$ cat config.mk
export PLATFORM = ihp-sg13g2
export DESIGN_NAME = edge_detect
export DESIGN_NICKNAME = d
export VERILOG_FILES = /design/src/rtl/edge_detect_pkg.sv /design/src/rtl/edge_detect_sync.sv /design/src/rtl/edge_detect.sv
export SDC_FILE = /design/constraint.sdc
export NUM_CORES = 1
export LEC_CHECK = 0
export BUFFER_PORTS_ARGS = -buffer_cell sg13g2_buf_2
export CAP_MARGIN = 20
export CORE_AREA = 20 20 83 86
export CTS_BUF_LIST = sg13g2_buf_8
export CTS_CLUSTER_DIAMETER = 150
export DETAILED_ROUTE_END_ITERATION = 12
export DIE_AREA = 0 0 103 106
export GPL_TIMING_DRIVEN = 1
export PLACE_DENSITY = 0.3
export SLEW_MARGIN = 40
export SYNTH_ARGS = -nofsm -noshare
export SYNTH_HDL_FRONTEND = slang
export SYNTH_SLANG_ARGS = --single-unit
$ cat constraint.sdc
create_clock -name clk -period 0.8 [get_ports clk]
set_clock_uncertainty 0.15 [all_clocks]
set_input_delay 0.16 -clock clk [delete_from_list [all_inputs] [get_ports clk]]
set_output_delay 0.16 -clock clk [all_outputs]
set_load 0.01 [all_outputs]
$ cat src/rtl/edge_detect_pkg.sv
// edge_detect_pkg: shared definitions for the edge detector.
//   SYNC_MAX - deepest synchronizer chain the block accepts
//   edge_t   - bundle of the three edge strobes
//   decode() - turns (current, previous) levels into edge strobes
package edge_detect_pkg;

  localparam int SYNC_MAX = 4;

  typedef struct packed {
    logic pos;
    logic neg;
    logic any;
  } edge_t;

  function automatic edge_t decode(input logic cur, input logic prev);
    edge_t e;
    e.pos = cur & ~prev;
    e.neg = ~cur & prev;
    e.any = cur ^ prev;
    return e;
  endfunction

endpackage

$ cat src/rtl/edge_detect_sync.sv
// edge_detect_sync: N-stage reset-to-0 flop chain; wire pass-through when N = 0.
//   clk   - rising-edge clock
//   rst_n - asynchronous reset, active HIGH despite the name
//   d     - raw input
//   q     - synchronized output (d delayed by N clocks)
module edge_detect_sync #(
  parameter int N = 2
) (
  input  logic clk,
  input  logic rst_n,
  input  logic d,
  output logic q
);

  generate
    if (N == 0) begin : g_pass
      assign q = d;
    end else begin : g_chain
      logic [N-1:0] s;

      always_ff @(posedge clk or posedge rst_n) begin
        if (rst_n) begin
          s <= '0;
        end else begin
          s[0] <= d;
          for (int i = 1; i < N; i++) s[i] <= s[i-1];
        end
      end

      assign q = s[N-1];
    end
  endgenerate

endmodule

$ cat src/rtl/edge_detect.sv
// edge_detect: synchronizes a single-bit input and emits registered one-cycle
// strobes on its transitions.
//   clk       - rising-edge clock
//   rst_n     - asynchronous reset, active HIGH despite the name
//   data      - monitored signal (may be asynchronous when SYNC_STAGES >= 2)
//   pos_edge  - one-cycle pulse on a 0->1 transition of the synchronized data
//   neg_edge  - one-cycle pulse on a 1->0 transition
//   data_edge - one-cycle pulse on any transition
module edge_detect
  import edge_detect_pkg::*;
#(
  parameter int SYNC_STAGES = 2
) (
  input  logic clk,
  input  logic rst_n,
  input  logic data,
  output logic pos_edge,
  output logic neg_edge,
  output logic data_edge
);

  generate
    if (SYNC_STAGES < 0 || SYNC_STAGES > SYNC_MAX) begin : g_bad_param
      $error("edge_detect: SYNC_STAGES=%0d outside 0..%0d", SYNC_STAGES, SYNC_MAX);
    end
  endgenerate

  logic  cur;
  logic  prev;
  edge_t ev;

  edge_detect_sync #(.N(SYNC_STAGES)) u_sync (
    .clk  (clk),
    .rst_n(rst_n),
    .d    (data),
    .q    (cur)
  );

  // prev starts at 0, so a high level seen right after reset counts as a rise.
  always_ff @(posedge clk or posedge rst_n) begin
    if (rst_n) begin
      prev <= 1'b0;
      ev   <= '0;
    end else begin
      prev <= cur;
      ev   <= decode(cur, prev);
    end
  end

  assign pos_edge  = ev.pos;
  assign neg_edge  = ev.neg;
  assign data_edge = ev.any;

endmodule

### Word level (Yosys, flattened, before mapping)

Index checks and enable logic that the tools add are counted.

| word-level totals | value |
|---|---|
| word-level logic and storage cells | 10 |
| memory bits (writable) | 0 |
| bits in registers | 6 |
| memories | 0 |
| ROM bits | 0 |
| input bits | 3 |
| output and inout port bits | 3 |
| bits in latches | 0 |

| cells by class | value |
|---|---|
| order comparisons | 0 |
| muxes and demuxes | 0 |
| shift-type cells | 0 |
| $add $sub $neg | 0 |
| eq/ne operators | 0 |
| multipliers | 0 |
| divide/modulo/power cells | 0 |
| bitwise logic cells | 5 |
| reductions and logical operators | 0 |

Operators with widths:

| cell | number |
|---|---|
| $and 1x1->1 | 2 |
| $not 1->1 | 2 |
| $xor 1x1->1 | 1 |

### Longest topological paths before layout

Gate-level depths: netlist (run 1).

| depth | value |
|---|---|
| depth after elaboration | 2 |
| gate-level depth with buffers | 1 |
| mapped depth without buffers | 1 |

### By module

From an unflattened synthesis (run 1), not the netlist that was laid out.

| second synthesis, totals | value |
|---|---|
| cell total of the unflattened synthesis | 11 |
| area, all modules | 339.3 um^2 |

By module, submodules not included:

| module | seq. area each (um^2) | area an instance (um^2) | times used | cells each |
|---|---|---|---|---|
| edge_detect | 196.0 | 234.1 | 1 | 8 |
| edge_detect_sync | 98.0 | 105.2 | 1 | 3 |

### Worst setup path before layout (run 1)

No wires, ideal clock.

| timing path | value |
|---|---|
| kind | flip-flop to flip-flop |
| from | register u_sync.g_chain.s[1] |
| to | register ev (netlist bit data_edge) |
| cell stages (with the launch flop) | 2 |
| path slack | 254 ps |
| setup time | 123 ps |
| data arrival time | 273 ps |
| period minus slack after synthesis | 546 ps |
| required time | 527 ps |
| path buffers | 0 |
| cell sequence | dfrbpq_1 -> xor2_1 |

| on the way | value |
|---|---|
| longest elaborated chain between the ends | 1 |

RTL lines:

| element | line | RTL |
|---|---|---|
| from (decl) | edge_detect_sync.sv:19 | `logic [N-1:0] s;` |
| from (signal assigned) | edge_detect_sync.sv:23 | `s <= '0;` |
| $xor 1x1->1 | edge_detect_pkg.sv:19 | `e.any = cur ^ prev;` |
| to (signal assigned) | edge_detect.sv:46 | `ev <= decode(cur, prev);` |
| to (decl) | edge_detect.sv:30 | `edge_t ev;` |

No other way between the ends.

### Final worst setup path (run 1)

| timing path | value |
|---|---|
| from | input data |
| to | register u_sync.g_chain.s[0] |

RTL lines:

| element | line | RTL |
|---|---|---|
| from (decl) | edge_detect.sv:16 | `input logic data,` |
| to (signal assigned) | edge_detect_sync.sv:23 |  |
| to (signal assigned) | edge_detect_sync.sv:25 | `s[0] <= d;` |

No word-level cell between the ends.

==> results of run 1 <==
stage by stage:
step	power, mW	utilization (%)	worst slack, ns
after detailed placement	0.447	10.0	0.137
final	0.805	12.3	0.0644
after global routing	0.830	12.3	0.0616
after floorplan	0.433	-	0.240
after global placement	0.445	10.0	0.154
after CTS	0.812	12.3	0.0645
cell families (layout without fill, tap and decap cells):
family / after synthesis / count (layout) / synth area share (%)
xor gates and xnor gates: 1 / 1 / 4.37
buffers and inverters: 1 / 10 / 1.64
DFF: 6 / 6 / 88.5
and+or+nand+nor: 2 / 2 / 5.46
path summary, 6_finish.rpt:
| check | to | slack [ns] | startpoint |
|---|---|---|---|
| max | u_sync.g_chain.s[0] | 0.06 | data |
| min | u_sync.g_chain.s[1] | 0.04 | u_sync.g_chain.s[0] |
| max reg2reg | data_edge | 0.21 | u_sync.g_chain.s[1] |
| min reg2reg | u_sync.g_chain.s[1] | 0.04 | u_sync.g_chain.s[0] |
| max in group asynchronous | neg_edge | 0.27 | rst_n |
| min in group asynchronous | u_sync.g_chain.s[0] | 0.21 | rst_n |
cells in the mapped netlist:
cell,number
xor2_1,1
dfrbpq_1,6
nor2b_1,2
inv_1,1
final cells by class:
type / count / area (um^2) / area share, %
sequential: 6 / 294 / 63.3
multi-input combinational: 3 / 32.7 / 7.03
clock buffer: 3 / 70.8 / 15.2
timing repair buffer: 6 / 61.7 / 13.3
inverter: 1 / 5.44 / 1.17
layer usage:
layer	GRT usage, %	wire length, um	vias to the layer above	part of all wire (%)
Metal3	1.94	305	0	65
Metal1	-	-	53	-
Metal5	0	0	-	0
Metal4	0	0	0	0
Metal2	1.29	161	40	34
report_power, final:
part	switching [mW]	internal (mW)
combinational	0.0108	0.0139
sequential	0.00421	0.418
clock	0.0833	0.274
total	0.0983	0.706
registers in the layout, indices dropped and copies added (netlist names):
| name | flops |
|---|---|
| data_edge | 1 |
| u_sync.g_chain.s | 2 |
| prev | 1 |
| neg_edge | 1 |
| pos_edge | 1 |
timing repair:
item	CTS	global route
hold buffers	1	0
setup endpoints to repair	0	0
hold endpoints to repair	1	0
==> impl_metrics.py, run 1 <==
metrics = {
    "critical_path": {
        "cp-end-kind": "register",
        "crit_arrival_ns": 0.59,
        "path_depth": 2,
        "crit_slowest_cell": "dlygate4sd3_1",
        "reg2regPathDepth": 1,
        "path_buf_inv": 2,
        "cpLargestDelayFamily": "buffers and inverters",
        "cpPeakStageDelay_ns": 0.36,
        "worst_setup_path_start_kind": "input pin",
        "worst-setup-path-type": "input pin to register",
        "required_ns": 0.66,
        "critPathMaxFanout": 1,
        "crit_chain": "dlygate4sd3_1, buf_2",
    },
    "cells_and_area": {
        "diodes": 0,
        "final.fill_count": 282,
        "final_nets": 24,
        "layout-drive-gt1-share_pct": 42.1,
        "mostFrequentLayoutCell": "dfrbpq_1",
        "fin_cells": 19,
        "fin_area_um2": 464,
        "syn2layout_area_growth_pct": 39.9,
        "layout_common_cells": "dfrbpq_1 (6), buf_2 (5), buf_8 (3), nor2b_1 (2)",
    },
    "routing": {
        "ant_nets": 0,
        "vias_per_cell": 4.89,
        "first_pass_iters": 2,
        "drt_iter0_drc": 6,
        "wl_um": 467,
        "drcViolationCount": 0,
        "dr_total_vias": 93,
        "wire_per_inst_um": 24.6,
    },
    "placed_design": {
        "dp_hpwl_um": 378,
        "port_buffers": 5,
        "placed_cells": 15,
        "placed_cell_area_um2": 377,
        "place_congestion": 0.486,
    },
    "floorplanning": {
        "start_util_pct": 8.80,
        "io_pins": 6,
        "core_area_um2": 3770,
        "n_tap_cell": 0,
        "die_w_um": 103,
        "die_h_um": 106,
        "die_area_um2": 10900,
        "rows": 16,
    },
    "cts": {
        "insertion_delay_ns": 0.12,
        "cts.sinks": 6,
        "cts.repair.resized": 0,
        "clk_pin_slew_ns": 0.02,
        "cts_tree": "built",
        "numCtsBuffers": 3,
        "clock-root-buffer": "buf_8",
        "cts_setup_buffers": 0,
        "htreeDepth": 1,
        "cts.path.max_buffers": 2,
    },
    "global_routing": {
        "antenna_found_initial": 0,
        "grt_max_degree": 7,
        "grt_pass1_wl_um": 734,
        "grtUsageTotal_pct": 0.838,
        "grt_pass1_vias": 122,
        "overflow": 0,
    },
    "pwr": {
        "p_leak_nw": 209,
        "ir_worst_vdd_uv": 712,
        "p_per_area_nw_per_um2": 1730,
    },
    "sta": {
        "max_slew_margin_pct": 93.7,
        "tns_ns": 0,
        "finalSetupViolCount": 0,
        "worstMarginPinSlew_ns": 0.157,
        "final-max-slew-violation-count": 0,
        "fmax_mhz": 1360,
        "holdWs_ns": 0.0396,
        "hold_viol_final": 0,
        "fin_crit_sh_pct": 92.0,
        "period_minus_slack_ns": 0.736,
        "drv_fanout": 0,
        "rsz0062_at_grt": "no",
    },
    "hold_path": {
        "hold_class": "register to register",
        "min_path_cells": 0,
    },
    "synth": {
        "ys_ff_latch": 6,
        "yosys_warnings": 1,
        "seq_area_frac_synth_pct": 88.5,
        "syn_inst": 10,
        "netlist_area_um2": 332,
        "synth_cell_types": 4,
        "synth_top_area_share_pct": 88.5,
        "synth_nets": 13,
        "yosys.area.top_type": "dfrbpq_1",
        "synth.area.top_cells": "dfrbpq_1 (89%), nor2b_1 (5.5%), xor2_1 (4.4%)",
        "syn-mean-instance-area_um2": 33.2,
    },
    "run": {
        "drv_cap": 0,
    },
    "outcome": {
        "status": "completed",
    },
}
(Power assumes the default switching activity.)
==> run 2, diff against run 1 <==
==> constraint.sdc (replaced) <==
create_clock -name clk -period 0.8 [get_ports clk]
set_clock_uncertainty 0.15 [all_clocks]
set_input_delay 0 -clock clk [delete_from_list [all_inputs] [get_ports clk]]
set_output_delay 0 -clock clk [all_outputs]
set_load 0.01 [all_outputs]
==> run 2 against run 1 <==
Net effect: routed wire length unchanged; non-clock buffer count did not move; register-to-register slack about the same; fmax rose by 25%; cell count did not move; utilization unchanged; critical endpoint is now data_edge; cell area stayed put; critical path depth down 1; flip-flop and latch count unchanged; combinational power about the same; highest routed layer unchanged; clock-buffer cell count is the same.
==> impl_metrics.py, run 2 (synthesis results as in run 1) <==
metrics = {
    "placed_design": {
        "dp_hpwl_um": 377,
        "placed_cells": 15,
        "port_buffers": 5,
        "place_congestion": 0.486,
        "placed_cell_area_um2": 377,
    },
    "routing": {
        "drcViolationCount": 0,
        "drt_iter0_drc": 3,
        "wire_per_inst_um": 24.6,
        "dr_total_vias": 94,
        "first_pass_iters": 2,
        "ant_nets": 0,
        "vias_per_cell": 4.95,
        "wl_um": 467,
    },
    "floorplanning": {
        "n_tap_cell": 0,
        "die_w_um": 103,
        "start_util_pct": 8.80,
        "die_area_um2": 10900,
        "rows": 16,
        "core_area_um2": 3770,
        "io_pins": 6,
        "die_h_um": 106,
    },
    "global_routing": {
        "overflow": 0,
        "grtUsageTotal_pct": 0.828,
        "grt_max_degree": 7,
        "grt_pass1_wl_um": 727,
        "antenna_found_initial": 0,
        "grt_pass1_vias": 121,
    },
    "critical_path": {
        "required_ns": 0.64,
        "cpPeakStageDelay_ns": 0.20,
        "cp-end-kind": "register",
        "path_buf_inv": 0,
        "crit_slowest_cell": "dfrbpq_1",
        "crit_arrival_ns": 0.43,
        "worst-setup-path-type": "register to register",
        "crit_chain": "xor2_1",
        "worst_setup_path_start_kind": "register",
        "cpLargestDelayFamily": "flip-flops",
        "critPathMaxFanout": 4,
    },
    "cells_and_area": {
        "fin_area_um2": 464,
        "diodes": 0,
        "multi_input_area_um2": 32.7,
        "largest_register": "u_sync.g_chain.s",
        "mostFrequentLayoutCell": "dfrbpq_1",
        "fin_cells": 19,
        "final_nets": 24,
        "layout_common_cells": "dfrbpq_1 (6), buf_2 (5), buf_8 (3), nor2b_1 (2)",
        "regArea_um2": 294,
        "largest_reg_flops": 2,
        "syn2layout_area_growth_pct": 39.9,
        "final.fill_count": 278,
        "layout-drive-gt1-share_pct": 42.1,
    },
    "cts": {
        "clk_pin_slew_ns": 0.02,
        "insertion_delay_ns": 0.12,
        "cts_setup_buffers": 0,
        "postCtsHoldBufs": 1,
        "cts.path.max_buffers": 2,
        "clock-root-buffer": "buf_8",
        "cts.repair.resized": 0,
        "cts_tree": "built",
        "numCtsBuffers": 3,
        "htreeDepth": 1,
        "cts.sinks": 6,
    },
    "sta": {
        "worstMarginPinSlew_ns": 0.154,
        "final-max-slew-violation-count": 0,
        "period_minus_slack_ns": 0.590,
        "fmax_mhz": 1700,
        "rsz0062_at_grt": "no",
        "finalSetupViolCount": 0,
        "hold_viol_final": 0,
        "drv_fanout": 0,
        "max_slew_margin_pct": 93.9,
        "tns_ns": 0,
        "fin_crit_sh_pct": 73.7,
    },
    "hold_path": {
        "hold_class": "register to register",
    },
    "pwr": {
        "power_uw": 803,
        "p_leak_nw": 210,
        "p_per_area_nw_per_um2": 1730,
        "ir_worst_vdd_uv": 690,
    },
    "outcome": {
        "status": "completed",
    },
    "run": {
        "drv_cap": 0,
    },
}
[run 2: path summary, 6_finish.rpt]
kind / from / endpoint / slack [ns] / cells after the start
max in group asynchronous: rst_n / prev / 0.43 / 2
min in group asynchronous: rst_n / u_sync.g_chain.s[0] / 0.05 / 2
setup / recovery: u_sync.g_chain.s[1] / data_edge / 0.21 / 1
setup reg to reg: u_sync.g_chain.s[1] / data_edge / 0.21 / 1
hold reg to reg: u_sync.g_chain.s[0] / u_sync.g_chain.s[1] / 0.04 / 0
hold / removal: u_sync.g_chain.s[0] / u_sync.g_chain.s[1] / 0.04 / 0
[run 2: final cells by class]
cell class | instances | share of cell area (%)
Clock buffer | 3 | 15.2
Timing Repair Buffer | 6 | 13.3
Multi-Input combinational cell | 3 | 7.03
Sequential cell | 6 | 63.3
Inverter | 1 | 1.17
[run 2: per-layer routing]
metal   part of all wire, %  vias up  track usage (%)  wire [um]
Metal5                    0        -                0          0
Metal4                    0        0                0          0
Metal3                   65        0             1.94        305
Metal2                   34       41             1.24        161
Metal1                    -       53                -          -
[run 2: stage by stage]
step | utilization [%] | setup slack, ns | hold slack, ns
2_1_floorplan | - | 0.254 | -0.118
3_3_place_gp | 10.0 | 0.247 | -0.0576
3_5_place_dp | 10.0 | 0.210 | -0.0588
4_1_cts | 12.3 | 0.199 | 0.0397
5_1_grt | 12.3 | 0.169 | 0.0501
6_report | 12.3 | 0.210 | 0.0395
[run 2: report_power, final]
part           switching [mW]  total (mW)  internal (mW)
combinational          0.0107      0.0246         0.0139
clock                  0.0818       0.356          0.274
sequential            0.00419       0.422          0.418
